===== src/rtl/stopwatch_counter.sv =====
// mm:ss BCD stopwatch core: prescaled 1 Hz tick, four BCD digits 00:00..59:59,
// start/stop, clear and lap controls with a one-cycle save pulse for lap storage.
module stopwatch_counter #(
  parameter int SIZE     = 4,
  parameter int TICK_DIV = 50000000,
  parameter int DIV_W    = 26
) (
  input  logic            clk,
  input  logic            rst,
  input  logic            start_stop,
  input  logic            clear,
  input  logic            lap,
  output logic [SIZE-1:0] units_second,
  output logic [SIZE-1:0] tens_second,
  output logic [SIZE-1:0] units_minute,
  output logic [SIZE-1:0] tens_minute,
  output logic            save,
  output logic            running,
  output logic            wrap
);

  typedef enum logic [1:0] {
    IDLE  = 2'd0,
    RUN   = 2'd1,
    PAUSE = 2'd2
  } state_t;

  localparam logic [DIV_W-1:0] PRESC_MAX = DIV_W'(TICK_DIV - 1);
  localparam logic [SIZE-1:0]  D9        = SIZE'(9);
  localparam logic [SIZE-1:0]  D5        = SIZE'(5);

  state_t          state, state_nxt;
  logic            start_prev, clear_prev, lap_prev;
  logic            start_edge, clear_edge, lap_edge;
  logic [DIV_W-1:0] presc, presc_nxt;
  logic            tick;
  logic [SIZE-1:0] us_nxt, ts_nxt, um_nxt, tm_nxt;
  logic            wrap_nxt, save_nxt;

  // Rising-edge detection against last cycle's button level.
  always_comb begin
    start_edge = start_stop & ~start_prev;
    clear_edge = clear & ~clear_prev;
    lap_edge   = lap & ~lap_prev;
  end

  // Next state and prescaler; clear outranks start_stop, and the RUN->PAUSE
  // cycle itself neither advances the prescaler nor ticks.
  always_comb begin
    state_nxt = state;
    presc_nxt = presc;
    tick      = 1'b0;
    case (state)
      IDLE: begin
        presc_nxt = '0;
        if (start_edge) state_nxt = RUN;
      end
      RUN: begin
        if (clear_edge) begin
          state_nxt = IDLE;
          presc_nxt = '0;
        end else if (start_edge) begin
          state_nxt = PAUSE;
        end else if (presc >= PRESC_MAX) begin
          presc_nxt = '0;
          tick      = 1'b1;
        end else begin
          presc_nxt = presc + DIV_W'(1);
        end
      end
      PAUSE: begin
        if (clear_edge) begin
          state_nxt = IDLE;
          presc_nxt = '0;
        end else if (start_edge) begin
          state_nxt = RUN;
        end
      end
      default: begin
        state_nxt = IDLE;
        presc_nxt = '0;
      end
    endcase
  end

  // BCD carry chain; >= comparisons pull any out-of-range digit back to zero.
  always_comb begin
    us_nxt   = units_second;
    ts_nxt   = tens_second;
    um_nxt   = units_minute;
    tm_nxt   = tens_minute;
    wrap_nxt = 1'b0;
    if (state_nxt == IDLE) begin
      us_nxt = '0;
      ts_nxt = '0;
      um_nxt = '0;
      tm_nxt = '0;
    end else if (tick) begin
      if (units_second < D9) begin
        us_nxt = units_second + SIZE'(1);
      end else begin
        us_nxt = '0;
        if (tens_second < D5) begin
          ts_nxt = tens_second + SIZE'(1);
        end else begin
          ts_nxt = '0;
          if (units_minute < D9) begin
            um_nxt = units_minute + SIZE'(1);
          end else begin
            um_nxt = '0;
            if (tens_minute < D5) begin
              tm_nxt = tens_minute + SIZE'(1);
            end else begin
              tm_nxt   = '0;
              wrap_nxt = 1'b1;
            end
          end
        end
      end
    end
  end

  // Lap save is only honoured while a time is being shown and no clear is pending.
  always_comb begin
    save_nxt = lap_edge & ((state == RUN) | (state == PAUSE)) & ~clear_edge;
  end

  // All state, counters, pulses and edge history registers.
  always_ff @(posedge clk or negedge rst) begin
    if (!rst) begin
      state        <= IDLE;
      presc        <= '0;
      units_second <= '0;
      tens_second  <= '0;
      units_minute <= '0;
      tens_minute  <= '0;
      save         <= 1'b0;
      wrap         <= 1'b0;
      running      <= 1'b0;
      start_prev   <= 1'b0;
      clear_prev   <= 1'b0;
      lap_prev     <= 1'b0;
    end else begin
      state        <= state_nxt;
      presc        <= presc_nxt;
      units_second <= us_nxt;
      tens_second  <= ts_nxt;
      units_minute <= um_nxt;
      tens_minute  <= tm_nxt;
      save         <= save_nxt;
      wrap         <= wrap_nxt;
      running      <= (state_nxt == RUN);
      start_prev   <= start_stop;
      clear_prev   <= clear;
      lap_prev     <= lap;
    end
  end

endmodule


===== config.mk =====
export PLATFORM = asap7
export DESIGN_NAME = stopwatch_counter
export DESIGN_NICKNAME = d
export VERILOG_FILES = /design/src/rtl/stopwatch_counter.sv
export SDC_FILE = /design/constraint.sdc
export NUM_CORES = 1
export LEC_CHECK = 0
export BUFFER_PORTS_ARGS = -buffer_cell BUFx2_ASAP7_75t_R
export CAP_MARGIN = 20
export CORE_MARGIN = 2
export CORE_UTILIZATION = 40
export CORNER = TC
export DETAILED_ROUTE_END_ITERATION = 12
export HOLD_SLACK_MARGIN = 3.0
export RECOVER_POWER = 100
export SLEW_MARGIN = 15
export SYNTH_ARGS = -nofsm -noshare
export SYNTH_HDL_FRONTEND = slang
export SYNTH_SLANG_ARGS = --single-unit

===== constraint.sdc =====
# times in ps, capacitances in fF
create_clock -name clk -period 500 [get_ports clk]
set_clock_uncertainty 20 [all_clocks]
set_input_delay 50 -clock clk [delete_from_list [all_inputs] [get_ports clk]]
set_output_delay 50 -clock clk [all_outputs]
set_load 2 [all_outputs]

==> impl_summary.txt, run 1 <==
----------------------------------------------------
[Synth]
  Cell area after technology mapping ... 37.4 µm²
  Sequential area share after synthesis ... 47.6%
  Count of distinct cell types in the synthesized netlist ... 34
  Number of synthesis warnings ... 1
  Share of the synthesized area in the top cell type ... 47.6%
  Cell types occupying the most area after synthesis ... DFFASRHQNx1, AND3x1, NAND2x1
  Post-synth ARST share ... 100%
  Ys flop type ... DFFASRHQNx1
  Post-synthesis cell count ... 256
  Cell type with the largest total area after synthesis ... DFFASRHQNx1
  Synth top cells by count ... DFFASRHQNx1, AND3x1, INVx1, NAND2x1, OR3x1
  Synthesized area divided by synthesized cell count ... 0.146 µm²
  #FFs+latches synth ... 47
  Cell with the most instances after synthesis ... DFFASRHQNx1

[Die]
  Initial core utilization ... 41.2%
  Number of rows in the core area ... 35
  Floorplan die area ... 187 µm²
  Die Span Y ... 13.7 µm
  Area of the core region ... 90.8 µm²
  Horizontal die dimension ... 13.7 µm
  Top-level I/O count ... 24

[Clock tree]
  Worst-case clock buffer depth ... 2
  Resized cells post-CTS ... 0
  Clock sinks ... 47
  Clock tree from TritonCTS ... done
  Clk Tree Root Cell ... BUFx2
  Worst-skew pair later-pin latency ... 57 ps
  Number of H-tree branching levels ... 2
  TritonCTS buffer count ... 5
  Post-CTS setup buffer count ... 0
  Clock-pin slew reported for the worst setup and hold paths after clock tree synthesis ... 44 ps

[Timing]
  Final Max Slew Viols ... 0
  Hold Vio Cnt, Final ... 0
  Peak clock frequency supported by timing ... 2300 MHz
  Slew at the pin closest to its max-slew limit ... 211 ps
  Slack of the critical path ... 66.0 ps
  Total setup violations reported at the end of the flow ... 0
  Setup repair after global routing missed its margin ... no
  Final critical-path required period ... 434 ps
  Max-Slew Margin vs Limit ... 34.1%
  Setup TNS ... 0 ps
  Fraction of the cycle the final worst path needs ... 86.8%

[Power and ir drop]
  Net Sw Power ... 0.000104 W
  Relative contribution of combinational cells to total power ... 37.3%
  Cell Int Power ... 0.000144 W
  Static leakage ... 28.8 nW
  Sequential share of power ... 38.0%
  Relative contribution of the clock network to total power ... 24.7%
  Maximum VDD drop ... 1.69 mV
  Power density relative to cell area ... 5710 nW/µm²
  Switching power share of the total ... 41.9%

[Setup path]
  Startpoint kind of the worst setup timing path ... flip-flop
  Crit path max-delay family ... simple AND/OR/NAND/NOR gates
  Kind of capture point of the worst setup path ... flip-flop
  Worst-path cell chain ... OR4x1, OR4x1, AO211x2, AO21x1, OAI21x1, BUFx2, NOR2x1, OR3x1
  Critical Path Slowest Stage Cell ... DFFASRHQNx1
  Reg2Reg Launch Point ... presc[12]
  Maximum cell stage delay along the critical path ... 82 ps
  Max FO, Critical Path ... 11
  CP Data Required Time ... 535 ps
  Source of the critical timing path ... presc[12]
  Worst EP arrival ... 469 ps
  Cell repeated most along the worst path ... OR4x1
  Buffer and inverter count on the worst path ... 1
  Startpoint-to-endpoint class of the critical path ... reg2reg

[Final layout]
  Final standard cell count with taps included and fillers excluded ... 401
  Final nets ... 335
  Final-layout fill cell count ... 476
  Diode count ... 0
  Proportion of layout cells with a drive suffix above 1 ... 24.2%
  Layout overhead on the synthesized area ... 16.5%

[Detailed routing]
  Final wirelength ... 621 µm
  Drt first-iter violations ... 18
  Routed WL per cell ... 1.55 µm
  Vias ... 2545
  Detailed-route DRC error count ... 0
  Drt first pass iters ... 2
  Number of routed nets with antenna violations ... 0
  Ratio of routed vias to standard cells ... 6.35

[Global routing]
  Global-route wire length before repair ... 1060 µm
  Largest net degree at the start of global routing ... 48
  GRT overflow ... 0
  All-layer global routing usage ... 4.23%
  Via count of the first global-routing pass ... 2363

[Placement]
  Final estimated routing congestion in global placement ... 0.543
  Total of buffers placed on input and output ports ... 21
  HPWL after DPL ... 459 µm
  Number of cells in the design after placement ... 384
  Dpl ws ... 77.3 ps

[Status]
  Run status ... completed

[Hold path]
  Worst hold-check path type ... in2async

[Flow run]
  Max capacitance violation total ... 0

----------------------------------------------------
## worst reg2reg max path: stages (launching register included)
cell and delay [ps]:
DFFASRHQNx1 82, OR4x1 62, OR4x1 46, AO211x2 28, AO21x1 44, OAI21x1 65
BUFx2 46, NOR2x1 12, OR3x1 30
## layout by cell type (no fill, tap or decap), types with 11 or more instances in the layout
cell type    count
AO21x1          11
NAND2x1         20
OR3x1           17
AND3x1          27
INVx1           26
OAI21x1         12
DFFASRHQNx1     47
TIEHIx1         47
BUFx2           36
## worst paths after layout
check	endpoint	slack [ps]	cells past startpoint
min	presc[4]	14	1
min reg2reg	save	35	1
min in group clk	lap_prev	18	4
max reg2reg	units_minute[3]	66	8
max in group asynchronous	presc[7]	410	1
max	units_minute[3]	66	8
## cell type report
| cell class | count | area [µm²] | share of cell area [%] |
|---|---|---|---|
| repair buffers | 31 | 2.26 | 5.19 |
| multi-input cells | 170 | 17.3 | 39.8 |
| clock buffers | 7 | 0.744 | 1.71 |
| flip-flops and latches | 47 | 17.8 | 40.9 |
| inverters | 26 | 1.14 | 2.61 |
| well taps | 70 | 2.04 | 4.69 |
| clock inverters | 1 | 0.0729 | 0.167 |
| tie cells | 49 | 2.14 | 4.92 |
## metrics by stage
stage	total power, W	hold WS [ps]	util [%]	instance area, µm²
final	0.000249	13.9	47.9	43.6
after global routing	0.000261	13.5	47.9	43.6
after CTS	0.000252	14.5	48.0	43.6
after detailed placement	0.000190	36.9	46.4	42.1
after global placement	0.000190	36.8	46.4	42.1
after floorplan	0.000177	8.84	-	39.5
## sequential cells by signal, summed over array words and instances (netlist names), 2 cells and up
signal	cells
tens_second	3
presc	26
units_second	4
tens_minute	3
units_minute	4
state	2
## power groups by stage
stage / Combinational (W) / Sequential [W] / Clock, W
global route: 0.0000990 / 0.0000953 / 0.0000664
floorplan: 0.0000810 / 0.0000956 / 0
detailed placement: 0.0000929 / 0.0000973 / 0
finish: 0.0000926 / 0.0000945 / 0.0000615
global placement: 0.0000926 / 0.0000972 / 0
CTS: 0.0000943 / 0.0000945 / 0.0000633
## cell families after synthesis
logic type                after synthesis  share of synthesized area, %
and+or+nand+nor                       116                          29.1
DFF                                    47                          47.6
AOI/OAI and AO/OA                      46                          13.8
buffers and inverters                  37                          5.73
xor gates and xnor gates                8                          3.43
other                                   2                         0.234
## what timing repair did
item / CTS / global route
hold endpoints to repair: 4 / 0
hold buffers: 9 / 0
endpoints found under the setup margin: 0 / 0
## metal layers
metal  GRT usage [%]  wire length, µm  vias up
M7                 0                0        -
M6                 0                0        0
M5             0.905                9        0
M4              1.18               33       14
M3              8.71              311       90
M2              9.73              266     1455
M1                 -                -      986
No activity file was read; power rests on OpenSTA's default activity.
==> run 2, diff against run 1 <==
- ABC_AREA: default -> 1
- CTS_BUF_LIST: default -> BUFx8_ASAP7_75t_R
==> run 2 against run 1 <==
  * Cell count is 21% higher
  * Flip-flop and latch count stayed put
  * Sequential share of layout area is 6.3 points lower
  * First-iteration DRC count is 140% higher
  * Synthesized cell count is 30% higher
  * Power is 23% higher
  * Wire length is 20% higher
  * Final area is 18% higher
  * Critical endpoint is now presc[17]
  * Largest power group is now combinational logic
==> impl_summary.txt, run 2 <==
----------------------------------------------------
[Power and ir drop]
  Cell Int Power ... 0.000176 W (was 0.000144 W)
  Power density relative to cell area ... 5960 nW/µm² (was 5710 nW/µm²)
  Overall power consumption ... 0.000306 W (was 0.000249 W)
  Net Sw Power ... 0.000130 W (was 0.000104 W)
  Maximum VDD drop ... 1.72 mV (was 1.69 mV)
  Switching power share of the total ... 42.5% (was 41.9%)
  Relative contribution of combinational cells to total power ... 40.5% (was 37.3%)
  Sequential share of power ... 36.2% (was 38.0%)
  Relative contribution of the clock network to total power ... 23.4% (was 24.7%)
  Static leakage ... 33.0 nW (was 28.8 nW)

[Clock tree]
  TritonCTS buffer count ... 5 (unchanged)
  Clock tree from TritonCTS ... done (unchanged)
  Worst-skew pair later-pin latency ... 49 ps (was 57 ps)
  Clock sinks ... 47 (unchanged)
  Post-CTS setup buffer count ... 0 (unchanged)
  Resized cells post-CTS ... 0 (unchanged)
  Clk Tree Root Cell ... BUFx8 (was BUFx2)
  Worst-case clock buffer depth ... 2 (unchanged)
  Clock-pin slew reported for the worst setup and hold paths after clock tree synthesis ... 18 ps (was 44 ps)
  Number of H-tree branching levels ... 2 (unchanged)
  Quantity of hold-fixing buffers added after cts ... 6 (was 9)

[Global routing]
  All-layer global routing usage ... 4.45% (was 4.23%)
  Via count of the first global-routing pass ... 2749 (was 2363)
  GRT overflow ... 0 (unchanged)
  Global-route wire length before repair ... 1280 µm (was 1060 µm)
  Largest net degree at the start of global routing ... 48 (unchanged)

[Synth]
  Share of the synthesized area in the top cell type ... 39.6% (was 47.6%)
  Count of distinct cell types in the synthesized netlist ... 33 (was 34)
  Synthesized area divided by synthesized cell count ... 0.135 µm² (was 0.146 µm²)
  Ys flop type ... DFFASRHQNx1 (unchanged)
  Post-synthesis cell count ... 333 (was 256)
  Number of synthesis warnings ... 1 (unchanged)
  Cell area after technology mapping ... 45.0 µm² (was 37.4 µm²)
  Sequential area share after synthesis ... 39.6% (was 47.6%)
  Cell types occupying the most area after synthesis ... DFFASRHQNx1, NAND2x1, NOR2x1 (was DFFASRHQNx1, AND3x1, NAND2x1)
  Post-synth ARST share ... 100% (unchanged)
  Cell type with the largest total area after synthesis ... DFFASRHQNx1 (unchanged)
  Cell with the most instances after synthesis ... INVx1 (was DFFASRHQNx1)
  #FFs+latches synth ... 47 (unchanged)
  Synth top cells by count ... INVx1, DFFASRHQNx1, NAND2x1, NOR2x1, OAI21x1 (was DFFASRHQNx1, AND3x1, INVx1, NAND2x1, OR3x1)

[Die]
  Area of the core region ... 108 µm² (was 90.8 µm²)
  Die Span Y ... 14.6 µm (was 13.7 µm)
  Top-level I/O count ... 24 (unchanged)
  Initial core utilization ... 41.6% (was 41.2%)
  Number of rows in the core area ... 38 (was 35)
  Floorplan die area ... 213 µm² (was 187 µm²)
  Horizontal die dimension ... 14.6 µm (was 13.7 µm)

[Timing]
  Hold Vio Cnt, Final ... 0 (unchanged)
  Hold WS ... 13.0 ps (was 13.9 ps)
  Final critical-path required period ... 415 ps (was 434 ps)
  Final Max Slew Viols ... 0 (unchanged)
  Setup TNS ... 0 ps (unchanged)
  Max-Slew Margin vs Limit ... 30.4% (was 34.1%)
  Peak clock frequency supported by timing ... 2410 MHz (was 2300 MHz)
  Total setup violations reported at the end of the flow ... 0 (unchanged)
  Setup repair after global routing missed its margin ... no (unchanged)
  Slew at the pin closest to its max-slew limit ... 223 ps (was 211 ps)
  Fraction of the cycle the final worst path needs ... 83.0% (was 86.8%)

[Detailed routing]
  Final wirelength ... 743 µm (was 621 µm)
  Drt first-iter violations ... 44 (was 18)
  Drt first pass iters ... 2 (unchanged)
  Vias ... 2874 (was 2545)
  Number of routed nets with antenna violations ... 0 (unchanged)
  Ratio of routed vias to standard cells ... 5.91 (was 6.35)
  Routed WL per cell ... 1.53 µm (was 1.55 µm)
  Detailed-route DRC error count ... 0 (unchanged)

[Final layout]
  Top reg by flops ... presc (unchanged)
  Final nets ... 415 (was 335)
  Final standard cell count with taps included and fillers excluded ... 486 (was 401)
  Most common library cell in the layout ignoring fill and taps ... INVx1
  Proportion of layout cells with a drive suffix above 1 ... 17.3% (was 24.2%)
  Diode count ... 0 (unchanged)
  Flip-flop count of the largest register after layout ... 26 (unchanged)
  Largest registers in the final layout ... presc (26), units_minute (4), units_second (4) (unchanged)
  Highest-count cells in the layout ignoring fill and taps ... INVx1, NAND2x1, DFFASRHQNx1, TIEHIx1, NOR2x1 (was DFFASRHQNx1, TIEHIx1, BUFx2)
  Layout overhead on the synthesized area ... 14.3% (was 16.5%)

[Setup path]
  Crit path max-delay family ... simple AND/OR/NAND/NOR gates (unchanged)
  Max FO, Critical Path ... 10 (was 11)
  Critical Path Slowest Stage Cell ... DFFASRHQNx1 (unchanged)
  CP Data Required Time ... 511 ps (was 535 ps)
  Kind of capture point of the worst setup path ... flip-flop (unchanged)
  Maximum cell stage delay along the critical path ... 81 ps (was 82 ps)
  Startpoint-to-endpoint class of the critical path ... reg2reg (unchanged)
  Startpoint kind of the worst setup timing path ... flip-flop (unchanged)
  Worst-path cell chain ... INVx4, NAND2x1, NOR2x2, AO21x1, NAND2x1, INVx1, NOR2x2, AND3x4, INVx2, AOI21x1 (was OR4x1, OR4x1, AO211x2, AO21x1, OAI21x1, BUFx2, NOR2x1, OR3x1)
  Buffer and inverter count on the worst path ... 3 (was 1)
  Worst EP arrival ... 426 ps (was 469 ps)

[Hold path]
  Worst hold-check path type ... in2async (unchanged)

[Placement]
  Number of cells in the design after placement ... 473 (was 384)
  Total of buffers placed on input and output ports ... 21 (unchanged)
  Final estimated routing congestion in global placement ... 0.532 (was 0.543)
  HPWL after DPL ... 574 µm (was 459 µm)

[Status]
  Run status ... completed (unchanged)

[Flow run]
  Max capacitance violation total ... 0 (unchanged)

----------------------------------------------------
==> run 2: worst paths after layout <==
check | from | to | slack, ps | depth (start not counted)
setup / recovery | state[0] | presc[17] | 85 | 10
hold / removal | rst | presc[16] | 13 | 1
setup reg to reg | state[0] | presc[17] | 85 | 10
hold reg to reg | lap_prev | save | 40 | 1
max in group asynchronous | rst | tens_second[2] | 392 | 1
min in group clk | lap | save | 15 | 3
==> run 2: cell type report <==
| class | count | area, µm² |
|---|---|---|
| Fill cell | 584 | 56.6 |
| Inverter | 62 | 2.89 |
| Multi-Input combinational cell | 218 | 23.4 |
| Clock inverter | 2 | 0.117 |
| Tie cell | 49 | 2.14 |
| Clock buffer | 5 | 0.875 |
| Tap cell | 76 | 2.22 |
| Timing Repair Buffer | 27 | 1.97 |
| Sequential cell | 47 | 17.8 |
==> run 2: layer usage <==
layer,track usage (%),vias up,routed length (µm)
M7,0,-,0
M3,9.04,89,373
M5,0.890,0,13
M4,1.57,18,48
M2,10.1,1616,308
M1,-,1151,-
M6,0,0,0
==> run 2: metrics by stage <==
step | worst slack [ps] | util [%] | cell area (µm²)
after floorplan | 175 | - | 47.0
after global placement | 148 | 46.7 | 50.5
after detailed placement | 145 | 46.7 | 50.5
after CTS | 145 | 48.0 | 51.9
after global routing | 66.8 | 47.6 | 51.4
final | 85.2 | 47.6 | 51.4
==> run 2: power groups by stage <==
stage          clock network, W  logic, W  registers [W]
6_report              0.0000715  0.000124       0.000111
5_1_grt               0.0000762  0.000132       0.000112
4_1_cts               0.0000729  0.000128       0.000111
3_5_place_dp                  0  0.000127       0.000113
3_3_place_gp                  0  0.000127       0.000113
2_1_floorplan                 0  0.000104       0.000111
==> run 2: cell families after synthesis <==
family / Yosys count / share of synthesized area, %
other cells: 2 / 0.194
simple gates: 155 / 35.9
xor+xnor: 5 / 1.78
compound gates: 58 / 15.2
flops: 47 / 39.6
buf+inv: 66 / 7.36
==> run 3, diff against run 2 <==
- ABC_AREA: 1 -> 0
- clock period: 500 -> 350 ps (I/O delays scaled with it)
==> run 3 against run 2 <==
  * The run now ends with setup timing unresolved
  * Largest cell class is now flip-flops and latches
  * Sequential share of layout area increased by 3.2 points
  * Register-to-register slack got worse by 86 ps
  * Critical path depth decreased by 3
  * Die area decreased by 12%
  * Final area decreased by 8.5%
  * Sequential power increased by 21%
  * Wire length decreased by 11%
==> impl_summary.txt, run 3 (synthesized netlist as in run 1, its figures left out) <==
----------------------------------------------------
[Status]
  Run status ... complete, but fails checks (was completed)
  Violations in the final reports ... setup timing

[Die]
  Area of the core region ... 90.8 µm² (was 108 µm²)
  Die Span Y ... 13.7 µm (was 14.6 µm)
  Initial core utilization ... 41.2% (was 41.6%)
  Floorplan die area ... 187 µm² (was 213 µm²)
  Top-level I/O count ... 24 (unchanged)
  Horizontal die dimension ... 13.7 µm (was 14.6 µm)
  Number of rows in the core area ... 35 (was 38)

[Final layout]
  Top reg by flops ... presc (unchanged)
  Final nets ... 373 (was 415)
  Diode count ... 0 (unchanged)
  Flip-flop count of the largest register after layout ... 26 (unchanged)
  Post-Route Utilization ... 51.8% (was 47.6%)
  Largest registers in the final layout ... presc (26), units_minute (4), units_second (4) (unchanged)
  Proportion of layout cells with a drive suffix above 1 ... 32.0% (was 17.3%)
  Final standard cell count with taps included and fillers excluded ... 439 (was 486)
  Layout overhead on the synthesized area ... 25.8% (was 14.3%)
  Highest-count cells in the layout ignoring fill and taps ... DFFASRHQNx1, TIEHIx1, BUFx2 (was INVx1, NAND2x1, DFFASRHQNx1, TIEHIx1, NOR2x1)

[Timing]
  Final Max Slew Viols ... 0 (unchanged)
  Setup TNS ... -0.594 ps (was 0 ps)
  Setup repair after global routing missed its margin ... yes (was no)
  Hold WS ... 6.16 ps (was 13.0 ps)
  Max-Slew Margin vs Limit ... 35.2% (was 30.4%)
  Final critical-path required period ... 351 ps (was 415 ps)
  Peak clock frequency supported by timing ... 2850 MHz (was 2410 MHz)
  Hold Vio Cnt, Final ... 0 (unchanged)
  Total setup violations reported at the end of the flow ... 2 (was 0)
  Fraction of the cycle the final worst path needs ... 100% (was 83.0%)
  Slew at the pin closest to its max-slew limit ... 207 ps (was 223 ps)
  Slack of the critical path ... -0.527 ps (was 85.2 ps)

[Power and ir drop]
  Switching power share of the total ... 39.1% (was 42.5%)
  Relative contribution of combinational cells to total power ... 40.6% (was 40.5%)
  Maximum VDD drop ... 3.05 mV (was 1.72 mV)
  Power density relative to cell area ... 8440 nW/µm² (was 5960 nW/µm²)
  Overall power consumption ... 0.000397 W (was 0.000306 W)
  Net Sw Power ... 0.000155 W (was 0.000130 W)
  Cell Int Power ... 0.000242 W (was 0.000176 W)
  Relative contribution of the clock network to total power ... 25.7% (was 23.4%)
  Static leakage ... 35.6 nW (was 33.0 nW)
  Sequential share of power ... 33.7% (was 36.2%)

[Setup path]
  Worst EP arrival ... 364 ps (was 426 ps)
  Kind of capture point of the worst setup path ... flip-flop (unchanged)
  CP Data Required Time ... 363 ps (was 511 ps)
  Startpoint-to-endpoint class of the critical path ... reg2reg (unchanged)
  Startpoint kind of the worst setup timing path ... flip-flop (unchanged)
  Max FO, Critical Path ... 8 (was 10)

[Clock tree]
  Clock-pin slew reported for the worst setup and hold paths after clock tree synthesis ... 18 ps (about the same)
  Resized cells post-CTS ... 0 (unchanged)
  Clock sinks ... 47 (unchanged)
  Number of H-tree branching levels ... 2 (unchanged)
  Clk Tree Root Cell ... BUFx8 (unchanged)
  TritonCTS buffer count ... 5 (unchanged)
  Worst-case clock buffer depth ... 2 (unchanged)
  Worst-skew pair later-pin latency ... 49 ps (about the same)
  Clock tree from TritonCTS ... done (unchanged)

[Detailed routing]
  Vias ... 2655 (was 2874)
  Drt first pass iters ... 2 (unchanged)
  Routed WL per cell ... 1.51 µm (was 1.53 µm)
  Ratio of routed vias to standard cells ... 6.05 (was 5.91)
  Routed M2 length ... 281 µm (was 308 µm)
  Detailed-route DRC error count ... 0 (unchanged)
  M3 Wirelength ... 325 µm (was 373 µm)
  Final wirelength ... 661 µm (was 743 µm)
  Drt first-iter violations ... 63 (was 44)
  Number of routed nets with antenna violations ... 0 (unchanged)
  WL M4 ... 34 µm (was 48 µm)
  Top layer reached by signal wires ... M5 (unchanged)

[Global routing]
  Via count of the first global-routing pass ... 2462 (was 2749)
  Global-route wire length before repair ... 1120 µm (was 1280 µm)
  GRT overflow ... 0 (unchanged)
  Largest net degree at the start of global routing ... 48 (unchanged)
  All-layer global routing usage ... 4.55% (was 4.45%)

[Hold path]
  Worst hold-check path type ... in2async (unchanged)

[Flow run]
  Max capacitance violation total ... 0 (unchanged)

[Placement]
  Number of cells in the design after placement ... 417 (was 473)
  Total of buffers placed on input and output ports ... 21 (unchanged)
  Final estimated routing congestion in global placement ... 0.537 (was 0.532)
  HPWL after DPL ... 497 µm (was 574 µm)

----------------------------------------------------
-- run 3: cell count changes in the layout (fill, tap and decap cells not counted), sizes merged, moves of 9 or more --
cell,change
BUF,+42
INV,-35
NAND2,-35
NAND3,-9
NOR2,-33
OAI21,-11
OR2,+9
OR3,+12
-- run 3: repair_timing --
| item | CTS | global route |
|---|---|---|
| hold buffers | 7 | 0 |
| setup endpoints to repair | 3 | 9 |
| endpoints found under the hold margin | 4 | 0 |
| cloned | 0 | 0 |
| pin swaps | 4 | 4 |
| setup buffers | 1 | 6 |
-- run 3: power by group through the flow --
stage | clock network, W | registers (W) | logic [W]
after floorplan | 0 | 0.000137 | 0.000117
after global placement | 0 | 0.000137 | 0.000161
after detailed placement | 0 | 0.000137 | 0.000162
after CTS | 0.000104 | 0.000134 | 0.000163
after global routing | 0.000109 | 0.000135 | 0.000171
final | 0.000102 | 0.000134 | 0.000161
-- run 3: per-stage QoR --
stage / cell area (µm²) / setup slack [ps]
6_report: 47.0 / -0.527
5_1_grt: 47.0 / -11.8
4_1_cts: 46.7 / -3.08
3_5_place_dp: 45.1 / -3.36
3_3_place_gp: 45.1 / -0.755
2_1_floorplan: 39.5 / -24.0
-- run 3: layout make-up --
| cell class | instances | area [µm²] |
|---|---|---|
| Clock buffer | 5 | 0.875 |
| Clock inverter | 3 | 0.146 |
| Fill cell | 498 | 43.8 |
| Inverter | 26 | 1.15 |
| Multi-Input combinational cell | 170 | 17.4 |
| Sequential cell | 47 | 17.8 |
| Tap cell | 70 | 2.04 |
| Tie cell | 49 | 2.14 |
| Timing Repair Buffer | 69 | 5.51 |
-- run 3: per-layer routing --
layer / GRT usage [%] / vias to the layer above
M7: 0 / -
M6: 0 / 0
M5: 1.48 / 0
M4: 1.34 / 20
M3: 9.03 / 86
M2: 10.4 / 1487
M1: - / 1062
-- run 3: worst paths after layout --
kind | from | end | slack (ps) | cells past startpoint
max | presc[22] | units_minute[3] | -0.5 | 7
min | rst | wrap | 6 | 1
max reg2reg | presc[22] | units_minute[3] | -0.5 | 7
min reg2reg | lap_prev | save | 38 | 1
max in group asynchronous | rst | presc[8] | 266 | 1
min in group clk | start_stop | start_prev | 6 | 3
-- run 3: worst max-delay path, cell delays in order (launching register included) --
cell         delay, ps
DFFASRHQNx1         62
OR4x1               47
OR5x1               48
OA22x2              31
AO21x1              26
OAI21x1             33
AND5x1              48
OR3x1               17
